[src/rtl/sr_latch_exerciser.sv]
// Built-in self-test engine for a gated SR latch: sweeps every {en,s,r} drive,
// compares q/qbar against a reference model and reports mismatches.
module sr_latch_exerciser #(
   parameter int SETTLE        = 2,
   parameter int PASSES        = 2,
   parameter int CNT_W         = 8,
   parameter int ALLOW_ILLEGAL = 0
) (
   input  logic             clk,
   input  logic             rst,
   input  logic             start,
   output logic             en,
   output logic             s,
   output logic             r,
   input  logic             q,
   input  logic             qbar,
   output logic             busy,
   output logic             done,
   output logic [CNT_W-1:0] err_cnt,
   output logic             fail,
   output logic [2:0]       last_vec
);

   typedef enum logic [2:0] {
      ST_IDLE  = 3'd0,
      ST_APPLY = 3'd1,
      ST_WAIT  = 3'd2,
      ST_CHECK = 3'd3,
      ST_DONE  = 3'd4
   } state_t;

   localparam int WAIT_W = (SETTLE < 2) ? 1 : $clog2(SETTLE);
   localparam int PASS_W = (PASSES < 2) ? 1 : $clog2(PASSES);

   localparam logic [2:0]        VEC_INIT  = 3'b101;
   localparam logic [2:0]        VEC_LAST  = (ALLOW_ILLEGAL != 0) ? 3'd7 : 3'd6;
   localparam logic [WAIT_W-1:0] WAIT_LAST = WAIT_W'(SETTLE - 1);
   localparam logic [PASS_W-1:0] PASS_LAST = PASS_W'(PASSES - 1);
   localparam logic [CNT_W-1:0]  CNT_MAX   = {CNT_W{1'b1}};

   state_t            state_r;
   logic [2:0]        vec_r;
   logic              init_r;
   logic [PASS_W-1:0] pass_r;
   logic [WAIT_W-1:0] wait_r;
   logic              model_r;
   logic              known_r;

   logic [2:0]        vec_next_s;
   logic              vec_wrap_s;
   logic              mismatch_s;

   // Reference latch step: returns {known, value} after applying drive v.
   function automatic logic [1:0] model_step(input logic [2:0] v,
                                             input logic       known,
                                             input logic       value);
      logic [1:0] res;
      case (v)
         3'b110:  res = {1'b1, 1'b1};
         3'b101:  res = {1'b1, 1'b0};
         3'b111:  res = {1'b0, value};
         default: res = {known, value};
      endcase
      return res;
   endfunction

   // Next-vector selection and mismatch detection for the CHECK state.
   always_comb begin
      vec_next_s = 3'd0;
      vec_wrap_s = 1'b0;
      mismatch_s = known_r & ((q != model_r) | (qbar == model_r));
      if (init_r) begin
         vec_next_s = 3'd0;
         vec_wrap_s = 1'b0;
      end else if (vec_r == VEC_LAST) begin
         vec_next_s = 3'd0;
         vec_wrap_s = 1'b1;
      end else begin
         vec_next_s = vec_r + 3'd1;
         vec_wrap_s = 1'b0;
      end
   end

   // Run sequencer: all drives and status outputs are registered here.
   always_ff @(posedge clk) begin
      if (rst) begin
         state_r  <= ST_IDLE;
         vec_r    <= 3'd0;
         init_r   <= 1'b0;
         pass_r   <= {PASS_W{1'b0}};
         wait_r   <= {WAIT_W{1'b0}};
         model_r  <= 1'b0;
         known_r  <= 1'b1;
         en       <= 1'b0;
         s        <= 1'b0;
         r        <= 1'b0;
         busy     <= 1'b0;
         done     <= 1'b0;
         err_cnt  <= {CNT_W{1'b0}};
         fail     <= 1'b0;
         last_vec <= 3'd0;
      end else begin
         case (state_r)
            ST_IDLE, ST_DONE: begin
               if (start) begin
                  state_r  <= ST_APPLY;
                  vec_r    <= VEC_INIT;
                  init_r   <= 1'b1;
                  pass_r   <= {PASS_W{1'b0}};
                  busy     <= 1'b1;
                  done     <= 1'b0;
                  err_cnt  <= {CNT_W{1'b0}};
                  fail     <= 1'b0;
                  last_vec <= 3'd0;
               end
            end
            ST_APPLY: begin
               {en, s, r}         <= vec_r;
               {known_r, model_r} <= model_step(vec_r, known_r, model_r);
               wait_r             <= {WAIT_W{1'b0}};
               state_r            <= ST_WAIT;
            end
            ST_WAIT: begin
               if (wait_r == WAIT_LAST) begin
                  state_r <= ST_CHECK;
               end else begin
                  wait_r <= wait_r + WAIT_W'(1);
               end
            end
            ST_CHECK: begin
               if (mismatch_s) begin
                  if (err_cnt != CNT_MAX) begin
                     err_cnt <= err_cnt + CNT_W'(1);
                  end
                  fail     <= 1'b1;
                  last_vec <= vec_r;
               end
               vec_r  <= vec_next_s;
               init_r <= 1'b0;
               // A wrap on the final pass ends the run and parks the drives low.
               if (vec_wrap_s && (pass_r == PASS_LAST)) begin
                  state_r    <= ST_DONE;
                  pass_r     <= {PASS_W{1'b0}};
                  busy       <= 1'b0;
                  done       <= 1'b1;
                  {en, s, r} <= 3'b000;
               end else if (vec_wrap_s) begin
                  pass_r  <= pass_r + PASS_W'(1);
                  state_r <= ST_APPLY;
               end else begin
                  state_r <= ST_APPLY;
               end
            end
            default: begin
               state_r    <= ST_IDLE;
               busy       <= 1'b0;
               done       <= 1'b0;
               {en, s, r} <= 3'b000;
            end
         endcase
      end
   end

endmodule

[config.mk]
export PLATFORM = ihp-sg13g2
export DESIGN_NAME = sr_latch_exerciser
export DESIGN_NICKNAME = d
export VERILOG_FILES = /design/src/rtl/sr_latch_exerciser.sv
export SDC_FILE = /design/constraint.sdc
export NUM_CORES = 1
export LEC_CHECK = 0
export BUFFER_PORTS_ARGS = -buffer_cell sg13g2_buf_2
export CAP_MARGIN = 5
export CORE_UTILIZATION = 57
export CTS_CLUSTER_SIZE = 5
export DETAILED_ROUTE_END_ITERATION = 16
export PLACE_DENSITY = 0.81
export SETUP_SLACK_MARGIN = 0.1
export SLEW_MARGIN = 20
export SYNTH_ARGS = -nofsm -noshare
export SYNTH_HDL_FRONTEND = slang
export SYNTH_SLANG_ARGS = --single-unit
export TNS_END_PERCENT = 100
[constraint.sdc]
create_clock -name clk -period 1.6 [get_ports clk]
set_input_delay 0.4 -clock clk [delete_from_list [all_inputs] [get_ports clk]]
set_output_delay 0.4 -clock clk [all_outputs]
set_load 0.005 [all_outputs]
==> results of run 1 <==
power by group:
part,switching [uW],internal [uW]
combinational,168,100
sequential,32.3,1010
clock,139,63.2
total,339,1170
registers in the layout (all words and copies together) (netlist names), 3 cells and up:
name	count
last_vec	3
err_cnt	8
state_r	3
vec_r	3
worst paths after layout:
| check | start | end | slack, ns | cells past startpoint |
|---|---|---|---|---|
| max | model_r | err_cnt[6] | 0.31 | 6 |
| min | r | r | 0.31 | 2 |
| max reg2reg | model_r | err_cnt[6] | 0.31 | 6 |
| min reg2reg | r | r | 0.31 | 2 |
metal layers:
layer / vias to the layer above / share of wire, %
Metal1: 731 / -
Metal2: 579 / 57
Metal3: 40 / 39
Metal4: 0 / 4.0
Metal5: - / 0
kinds of logic after synthesis:
logic type,share of synthesized area (%)
buffers and inverters,5.36
AND/OR/NAND/NOR,24.9
flip-flops,50.0
AO/OA/AOI/OAI,18.9
XOR/XNOR,0.529
other,0.265
final cells by class:
type	count	area (sq um)
Clock buffer	5	45.4
Fill cell	224	1240
Inverter	10	54.4
Multi-Input combinational cell	130	1220
Sequential cell	28	1370
Tie cell	28	203
Timing Repair Buffer	33	278
worst reg2reg max path: cells and delay by family (launching register included):
family	cells	stage delay, ns
buffers and inverters	1	0.17
AND/OR/NAND/NOR	2	0.21
AO/OA/AOI/OAI	3	0.53
flip-flops	1	0.22
layout by cell type, fill, tap and decap left out, types with 3 or more instances in the layout:
master / instances
a21oi_1: 23
a221oi_1: 3
nor2_1: 17
inv_1: 10
buf_2: 26
and2_1: 4
dfrbpq_1: 28
nor3_1: 5
o21ai_1: 21
buf_1: 12
tiehi: 28
or4_1: 3
nand3_1: 8
nand3b_1: 4
nor4_1: 3
nand2_1: 14
nor2b_1: 6
nand2b_1: 5
through the flow:
stage | hold WS (ns) | setup slack, ns
5_1_grt | 0.322 | 0.210
2_1_floorplan | 0.269 | 0.272
3_5_place_dp | 0.286 | 0.113
6_report | 0.309 | 0.315
3_3_place_gp | 0.280 | 0.173
4_1_cts | 0.309 | 0.310
==> results.sh, run 1 <==
export IMPL_drv_slew=0
export IMPL_finalCriticalPeriod_ns=1.29
export IMPL_die_area_sq_mm=0.0109
export IMPL_placed_area_sq_mm=0.00312
export IMPL_timing_fmax_ghz=0.778
export IMPL_areaGrowthSynthToFinish_pct=15.6
export IMPL_worstSetupStartpointType="flip-flop"
export IMPL_yosysWarnings=1
export IMPL_skew_ns=0.0118
export IMPL_initial_core_util_pct=62.2
export IMPL_relSlewSlack_pct=85.3
export IMPL_netlist_instances=180
export IMPL_core_area_sq_mm=0.00441
export IMPL_drtIter0Drc=103
export IMPL_cts_hold_buf=0
export IMPL_grt_max_degree=9
export IMPL_hpwlAfterDp_um=3830
export IMPL_wire_per_inst_um=20.4
export IMPL_cpMaxStageDelayCell="dfrbpq_1"
export IMPL_wl_metal3_um=1850
export IMPL_crit_family="compound AO/OA/AOI/OAI gates"
export IMPL_synth_flop_cell="dfrbpq_1"
export IMPL_outcome="complete, no violations"
export IMPL_synth_most_common_cell="dfrbpq_1"
export IMPL_synth_common_cells="dfrbpq_1, a21oi_1, o21ai_1"
export IMPL_crit_type="flip-flop to flip-flop"
export IMPL_synth_seq_cells=28
export IMPL_first_global_vias=1356
export IMPL_portBuffers=21
export IMPL_busiest_layer="Metal2"
export IMPL_yosys_top_cells_area="dfrbpq_1, a21oi_1, o21ai_1"
export IMPL_antenna_found_initial=0
export IMPL_cts_made_buffers=5
export IMPL_grt_pass1_wl_um=7930
export IMPL_crit_chain="nor2b_1 -> a221oi_1 -> buf_1 -> a21oi_2 -> nand3b_1 -> a221oi_1"
export IMPL_period_share_pct=80.3
export IMPL_grt_use_total_pct=6.45
export IMPL_endpoint_kind="flip-flop"
export IMPL_nWellTaps=0
export IMPL_root_buffer="buf_2"
export IMPL_post_route_util_pct=71.8
export IMPL_tightest_slew_ns=0.368
export IMPL_instances_no_fill=234
export IMPL_gr_usage_metal3_pct=9.15
export IMPL_hold_violations=0
export IMPL_drc=0
export IMPL_fin_nets=241
export IMPL_cts_setup_buffers=0
export IMPL_clk_pin_slew_ns=0.08
export IMPL_dp_cells=229
export IMPL_peakVddDrop_mv=5.77
export IMPL_dieWidth_um=104
export IMPL_ys_seq_area_share_pct=50.0
export IMPL_cp_max_fo=8
export IMPL_path_common_cell="a221oi_1"
export IMPL_clock_sinks=28
export IMPL_cts_resized_gates=0
export IMPL_rows=17
export IMPL_hp_class="flip-flop to flip-flop"
export IMPL_grt_overflow=0
export IMPL_fp_dieH_um=104
export IMPL_cap_violations=0
export IMPL_clock_latency_ns=0.22
export IMPL_cts_tree="done"
export IMPL_grtUsagemetal2_pct=17.7
export IMPL_syn_area_sq_mm=0.00274
export IMPL_routed_via_density=5.77
export IMPL_powerDensity_mw_per_mm2=477
export IMPL_synth_top_area_share_pct=50.0
export IMPL_drive_above_1_share_pct=12.4
export IMPL_gp_congestion=0.442
export IMPL_arrival_ns=1.35
export IMPL_io_pins=22
export IMPL_drt_first_pass_iters=4
export IMPL_diodes=0
export IMPL_rsz0062_at_grt="no"
export IMPL_leakagePower_uw=0.0889
export IMPL_total_power_uw=1510
export IMPL_crit_buf_inv=1
export IMPL_crit_required_ns=1.67
export IMPL_setup_tns_final_ns=0
export IMPL_yosys_area_top_type="dfrbpq_1"
export IMPL_wl_metal4_um=193
export IMPL_syn_area_per_cell_sq_um=15.2
export IMPL_wl_metal2_um=2720
export IMPL_post_route_cell_area_sq_mm=0.00317
export IMPL_clockBufferDepth=2
export IMPL_yosysUniqueCellTypes=27
export IMPL_worst_path_largest_cell_delay_ns=0.22
export IMPL_drv_fanout=0
export IMPL_detail_route_antenna_nets=0
export IMPL_routed_wl_um=4770
export IMPL_finalSetupViolCount=0
export IMPL_cts_htree_levels=2
export IMPL_vias=1350
export IMPL_grtUsagemetal4_pct=0.134
Power figures use the tool's default switching activity.
==> run 2, diff against run 1 <==
--- a/config.mk
+++ b/config.mk
@@ -7,10 +7,10 @@
 export LEC_CHECK = 0
 export BUFFER_PORTS_ARGS = -buffer_cell sg13g2_buf_2
 export CAP_MARGIN = 5
-export CORE_UTILIZATION = 57
+export CORE_UTILIZATION = 51
 export CTS_CLUSTER_SIZE = 5
 export DETAILED_ROUTE_END_ITERATION = 16
-export PLACE_DENSITY = 0.81
+export PLACE_DENSITY = 0.76
 export SETUP_SLACK_MARGIN = 0.1
 export SLEW_MARGIN = 20
 export SYNTH_ARGS = -nofsm -noshare
==> constraint.sdc (replaced) <==
create_clock -name clk -period 1.08 [get_ports clk]
set_input_delay 0.27 -clock clk [delete_from_list [all_inputs] [get_ports clk]]
set_output_delay 0.27 -clock clk [all_outputs]
set_load 0.005 [all_outputs]
==> run 2 against run 1 <==
Against the previous run:
- the flow now finishes with violations (setup timing)
- clock power up 89%
- utilization fell by 2.6 points
- setup slack got worse by 0.40 ns
- hold slack lost 0.017 ns
- count of clock-buffer cells in the layout is the same
- die area is 7.8% higher
- sequential cell count stayed put
==> results.sh, run 2 (same netlist as run 1, synthesis figures left out) <==
export IMPL_diodes=0
export IMPL_path_common_cell="buf_2"
export IMPL_die_area_sq_mm=0.0117
export IMPL_leakagePower_uw=0.118
export IMPL_clockBufferDepth=2
export IMPL_post_route_cell_area_sq_mm=0.00363
export IMPL_largest_reg_flops=8
export IMPL_rows=19
export IMPL_grt_pass1_wl_um=9010
export IMPL_outcome="finished, violations left"
export IMPL_cp_max_fo=3
export IMPL_hp_class="flip-flop to flip-flop"
export IMPL_hpwlAfterDp_um=4030
export IMPL_cpMaxStageDelayCell="dfrbpq_2"
export IMPL_fin_nets=272
export IMPL_min_from="done"
export IMPL_arrival_ns=1.24
export IMPL_cts_hold_buf=0
export IMPL_drt_first_pass_iters=4
export IMPL_timing_fmax_ghz=0.860
export IMPL_r2r_start="model_r"
export IMPL_skew_ns=0.00347
export IMPL_finalCriticalPeriod_ns=1.16
export IMPL_rsz0062_at_grt="yes"
export IMPL_whs_ns=0.292
export IMPL_largest_register="err_cnt"
export IMPL_cts_tree="done"
export IMPL_worstSetupEndpoint="err_cnt[5]"
export IMPL_final_common_cell="buf_2"
export IMPL_drv_slew=0
export IMPL_grt_overflow=0
export IMPL_areaGrowthSynthToFinish_pct=32.4
export IMPL_hold_violations=0
export IMPL_cts_htree_levels=2
export IMPL_dieWidth_um=108
export IMPL_drc=0
export IMPL_grt_use_total_pct=6.80
export IMPL_worstSetupStartpointType="flip-flop"
export IMPL_portBuffers=21
export IMPL_worst_path_largest_cell_delay_ns=0.20
export IMPL_clock_latency_ns=0.20
export IMPL_first_global_vias=1464
export IMPL_crit_required_ns=1.16
export IMPL_placed_area_sq_mm=0.00328
export IMPL_tightest_slew_ns=0.200
export IMPL_antenna_found_initial=0
export IMPL_critPathLaunch="model_r"
export IMPL_endpoint_kind="flip-flop"
export IMPL_setup_slack_ns=-0.0823
export IMPL_fp_dieH_um=108
export IMPL_initial_core_util_pct=52.3
export IMPL_nWellTaps=0
export IMPL_detail_route_antenna_nets=0
export IMPL_peakVddDrop_mv=8.12
export IMPL_cap_violations=0
export IMPL_violations="setup timing"
export IMPL_mostFrequentLayoutCells="buf_2, tiehi, dfrbpq_1, buf_1, o21ai_1"
export IMPL_drtIter0Drc=109
export IMPL_reg2reg_setup_slack_ns=-0.08
export IMPL_io_pins=22
export IMPL_grt_max_degree=9
export IMPL_rr_worst_depth=7
export IMPL_gp_congestion=0.464
export IMPL_cts_made_buffers=5
export IMPL_finalSetupViolCount=11
export IMPL_r2r_end="err_cnt[5]"
export IMPL_vias=1506
export IMPL_routed_via_density=5.68
export IMPL_powerDensity_mw_per_mm2=684
export IMPL_drv_fanout=0
export IMPL_routed_wl_um=5670
export IMPL_crit_chain="nor2b_1 -> a221oi_1 -> buf_2 -> nand4_1 -> buf_2 -> or4_1 -> a21oi_2"
export IMPL_clock_sinks=28
export IMPL_core_area_sq_mm=0.00524
export IMPL_wire_per_inst_um=21.4
export IMPL_period_share_pct=108
export IMPL_root_buffer="buf_4"
export IMPL_drive_above_1_share_pct=28.3
export IMPL_clk_pin_slew_ns=0.05
export IMPL_crit_type="flip-flop to flip-flop"
export IMPL_relSlewSlack_pct=92.0
[run 2: cell types whose count changed in the layout (fill, tap and decap cells not counted), moves of 4 or more]
cell	before	now
buf_4	0	12
buf_1	12	22
buf_2	26	33
a21oi_1	23	18
a21oi_2	2	7
nand2_1	14	9
nand2_2	0	5
nor2_1	17	13
nor2_2	0	4
[run 2: layout make-up]
cell class	instances	area (sq um)
clock buffer	5	72.6
tie	28	203
fill	266	1610
timing repair buffer	64	608
inverter	10	54.4
sequential	28	1380
multi-input combinational	130	1310
[run 2: worst min-delay path by stage]
stage	cells past startpoint	to	slack (ns)
2_1_floorplan	2	done	0.27
3_3_place_gp	2	done	0.28
3_5_place_dp	2	done	0.28
4_1_cts	2	done	0.29
5_1_grt	2	done	0.30
6_report	2	done	0.29
[run 2: repair_timing]
item | in CTS | in global routing
resized for setup | 28 | 15
pin swaps | 10 | 7
setup buffers | 9 | 3
setup endpoints to repair | 21 | 25
[run 2: report_power, final]
part	internal [uW]	switching, uW
Sequential	1500	35.4
Clock	171	209
Combinational	246	316
Total	1920	561
[run 2: per-stage QoR]
| step | power (uW) | TNS (ns) | setup WS [ns] | util, % | std cells |
|---|---|---|---|---|---|
| 6_report | 2480 | -0.524 | -0.0823 | 69.3 | 265 |
| 4_1_cts | 2440 | -0.283 | -0.0544 | 67.5 | 262 |
| 3_5_place_dp | 2010 | -1.38 | -0.181 | 62.7 | 248 |
| 2_1_floorplan | 1860 | -0.249 | -0.101 | - | 207 |
| 5_1_grt | 2590 | -1.35 | -0.161 | 69.3 | 265 |
| 3_3_place_gp | 1990 | -0.947 | -0.149 | 62.7 | 248 |
[run 2: routing by layer]
| layer | wire [um] | vias up | share of wire, % | track usage [%] |
|---|---|---|---|---|
| Metal5 | 0 | - | 0 | 0 |
| Metal4 | 423 | 0 | 7.5 | 0.488 |
| Metal3 | 2000 | 75 | 35 | 8.21 |
| Metal2 | 3250 | 636 | 57 | 20.3 |
| Metal1 | - | 795 | - | - |
[run 2: worst max-delay path, delay by kind of cell, from the launching register on]
kind,cells,cell delay [ns]
buf+inv,2,0.25
simple gates,3,0.39
flops,1,0.20
compound gates,2,0.20
==> run 3, diff against run 2 <==
--- a/config.mk
+++ b/config.mk
@@ -10,7 +10,7 @@
 export CORE_UTILIZATION = 51
 export CTS_CLUSTER_SIZE = 5
 export DETAILED_ROUTE_END_ITERATION = 16
-export PLACE_DENSITY = 0.76
+export PLACE_DENSITY = 0.87
 export SETUP_SLACK_MARGIN = 0.1
 export SLEW_MARGIN = 20
 export SYNTH_ARGS = -nofsm -noshare
==> run 3 against run 2 <==
Against the previous run:
- the run still ends with setup timing unresolved
- clock power grew 1%
- critical path depth is the same
- setup slack lost 0.015 ns
- power grew 5.4%
- critical path type unchanged
- critical endpoint is now err_cnt[1]
- largest power group unchanged
==> results.sh, run 3 (same netlist as run 1, synthesis figures left out) <==
export IMPL_io_pins=22
export IMPL_leakagePower_uw=0.117
export IMPL_clock_latency_ns=0.20
export IMPL_arrival_ns=1.25
export IMPL_rsz0062_at_grt="yes"
export IMPL_wire_per_inst_um=22.2
export IMPL_die_area_sq_mm=0.0117
export IMPL_path_common_cell="buf_2"
export IMPL_final_common_cell="buf_1"
export IMPL_crit_type="flip-flop to flip-flop"
export IMPL_relSlewSlack_pct=90.9
export IMPL_root_buffer="buf_4"
export IMPL_tightest_slew_ns=0.228
export IMPL_antenna_found_initial=0
export IMPL_rr_worst_depth=7
export IMPL_clock_sinks=28
export IMPL_gp_congestion=0.458
export IMPL_cp_max_fo=4
export IMPL_setup_slack_ns=-0.0975
export IMPL_critPathLaunch="model_r"
export IMPL_total_power_uw=2620
export IMPL_instances_no_fill=272
export IMPL_peakVddDrop_mv=6.53
export IMPL_rows=19
export IMPL_reg2reg_setup_slack_ns=-0.1
export IMPL_r2r_start="model_r"
export IMPL_hp_class="primary input to flip-flop"
export IMPL_powerDensity_mw_per_mm2=694
export IMPL_detail_route_antenna_nets=0
export IMPL_initial_core_util_pct=52.3
export IMPL_hold_violations=0
export IMPL_cap_violations=0
export IMPL_dp_cells=253
export IMPL_worstSetupStartpointType="flip-flop"
export IMPL_grt_use_total_pct=6.89
export IMPL_grt_overflow=0
export IMPL_largest_register="err_cnt"
export IMPL_pre_cts_ws_ns=-0.129
export IMPL_cts_htree_levels=2
export IMPL_violations="setup timing"
export IMPL_cts_tree="done"
export IMPL_drtIter0Drc=134
export IMPL_drc=0
export IMPL_clockBufferDepth=2
export IMPL_first_global_vias=1537
export IMPL_min_from="rst"
export IMPL_worst_path_largest_cell_delay_ns=0.22
export IMPL_portBuffers=21
export IMPL_skew_ns=0.00282
export IMPL_grt_pass1_wl_um=9070
export IMPL_nWellTaps=0
export IMPL_register_area_sq_mm=0.00138
export IMPL_vias=1596
export IMPL_drv_fanout=0
export IMPL_areaGrowthSynthToFinish_pct=37.5
export IMPL_cpMaxStageDelayCell="a221oi_1"
export IMPL_r2r_end="err_cnt[1]"
export IMPL_mostFrequentLayoutCells="buf_1, buf_2, tiehi, dfrbpq_1, o21ai_1"
export IMPL_finalCriticalPeriod_ns=1.18
export IMPL_endpoint_kind="flip-flop"
export IMPL_largest_reg_flops=8
export IMPL_grt_max_degree=9
export IMPL_core_area_sq_mm=0.00524
export IMPL_cts_hold_buf=0
export IMPL_fp_dieH_um=108
export IMPL_worstSetupEndpoint="err_cnt[1]"
export IMPL_drive_above_1_share_pct=29.0
export IMPL_num_fill_cells=240
export IMPL_crit_chain="nor2b_1 -> a221oi_1 -> nand4_1 -> buf_2 -> buf_2 -> nand2b_1 -> a21oi_2"
export IMPL_multi_input_area_sq_mm=0.00135
export IMPL_timing_fmax_ghz=0.849
export IMPL_diodes=0
export IMPL_routed_wl_um=6030
export IMPL_drv_slew=0
export IMPL_cts_made_buffers=5
export IMPL_finalSetupViolCount=10
export IMPL_fin_nets=279
export IMPL_crit_required_ns=1.16
export IMPL_clk_pin_slew_ns=0.05
export IMPL_dieWidth_um=108
export IMPL_outcome="finished, violations left"
export IMPL_hpwlAfterDp_um=4160
export IMPL_period_share_pct=109
export IMPL_routed_via_density=5.87
export IMPL_drt_first_pass_iters=4
## run 3: cell count changes in the layout (fill, tap and decap cells not counted), sizes merged
cell / before / now
buf: 69 / 76
## run 3: what timing repair did
item | CTS | global route
setup buffers | 2 | 12
pin swaps | 19 | 16
resized for setup | 28 | 26
endpoints found under the setup margin | 18 | 24
## run 3: cell type report
cell class | count | share of cell area, %
clock buffers | 5 | 1.92
flip-flops and latches | 28 | 36.6
tie cells | 28 | 5.39
inverters | 10 | 1.44
repair buffers | 71 | 18.9
multi-input cells | 130 | 35.8
## run 3: worst min path at each step
stage | endpoint | slack (ns) | cells after the start
2_1_floorplan | done | 0.27 | 2
3_3_place_gp | done | 0.27 | 2
3_5_place_dp | done | 0.29 | 2
4_1_cts | state_r[2] | 0.26 | 2
5_1_grt | state_r[2] | 0.26 | 2
6_report | state_r[2] | 0.27 | 2
## run 3: through the flow
| step | utilization, % | setup TNS [ns] | hold WS (ns) | instance area, sq um |
|---|---|---|---|---|
| 6_report | 72.0 | -0.572 | 0.268 | 3770 |
| 5_1_grt | 72.0 | -1.15 | 0.265 | 3770 |
| 4_1_cts | 67.4 | -0.0221 | 0.261 | 3530 |
| 3_5_place_dp | 63.5 | -1.09 | 0.287 | 3330 |
| 3_3_place_gp | 63.5 | -0.669 | 0.274 | 3330 |
| 2_1_floorplan | - | -0.249 | 0.269 | 2940 |
## run 3: metal layers
metal / wire [um] / GRT usage [%] / part of all wire (%)
Metal3: 2220 / 8.93 / 37
Metal5: 37 / 0 / 0.61
Metal2: 3280 / 20.0 / 54
Metal4: 480 / 0.163 / 8.0
## run 3: where the power goes
group | total [uW] | internal, uW | switching, uW
logic | 680 | 332 | 348
registers | 1550 | 1510 | 43.9
clock network | 386 | 172 | 214
## run 3: critical path, delay by kind of cell (launching register included)
| family | cells | cell delay (ns) |
|---|---|---|
| simple gates | 3 | 0.34 |
| buf+inv | 2 | 0.22 |
| compound gates | 2 | 0.30 |
| flops | 1 | 0.20 |
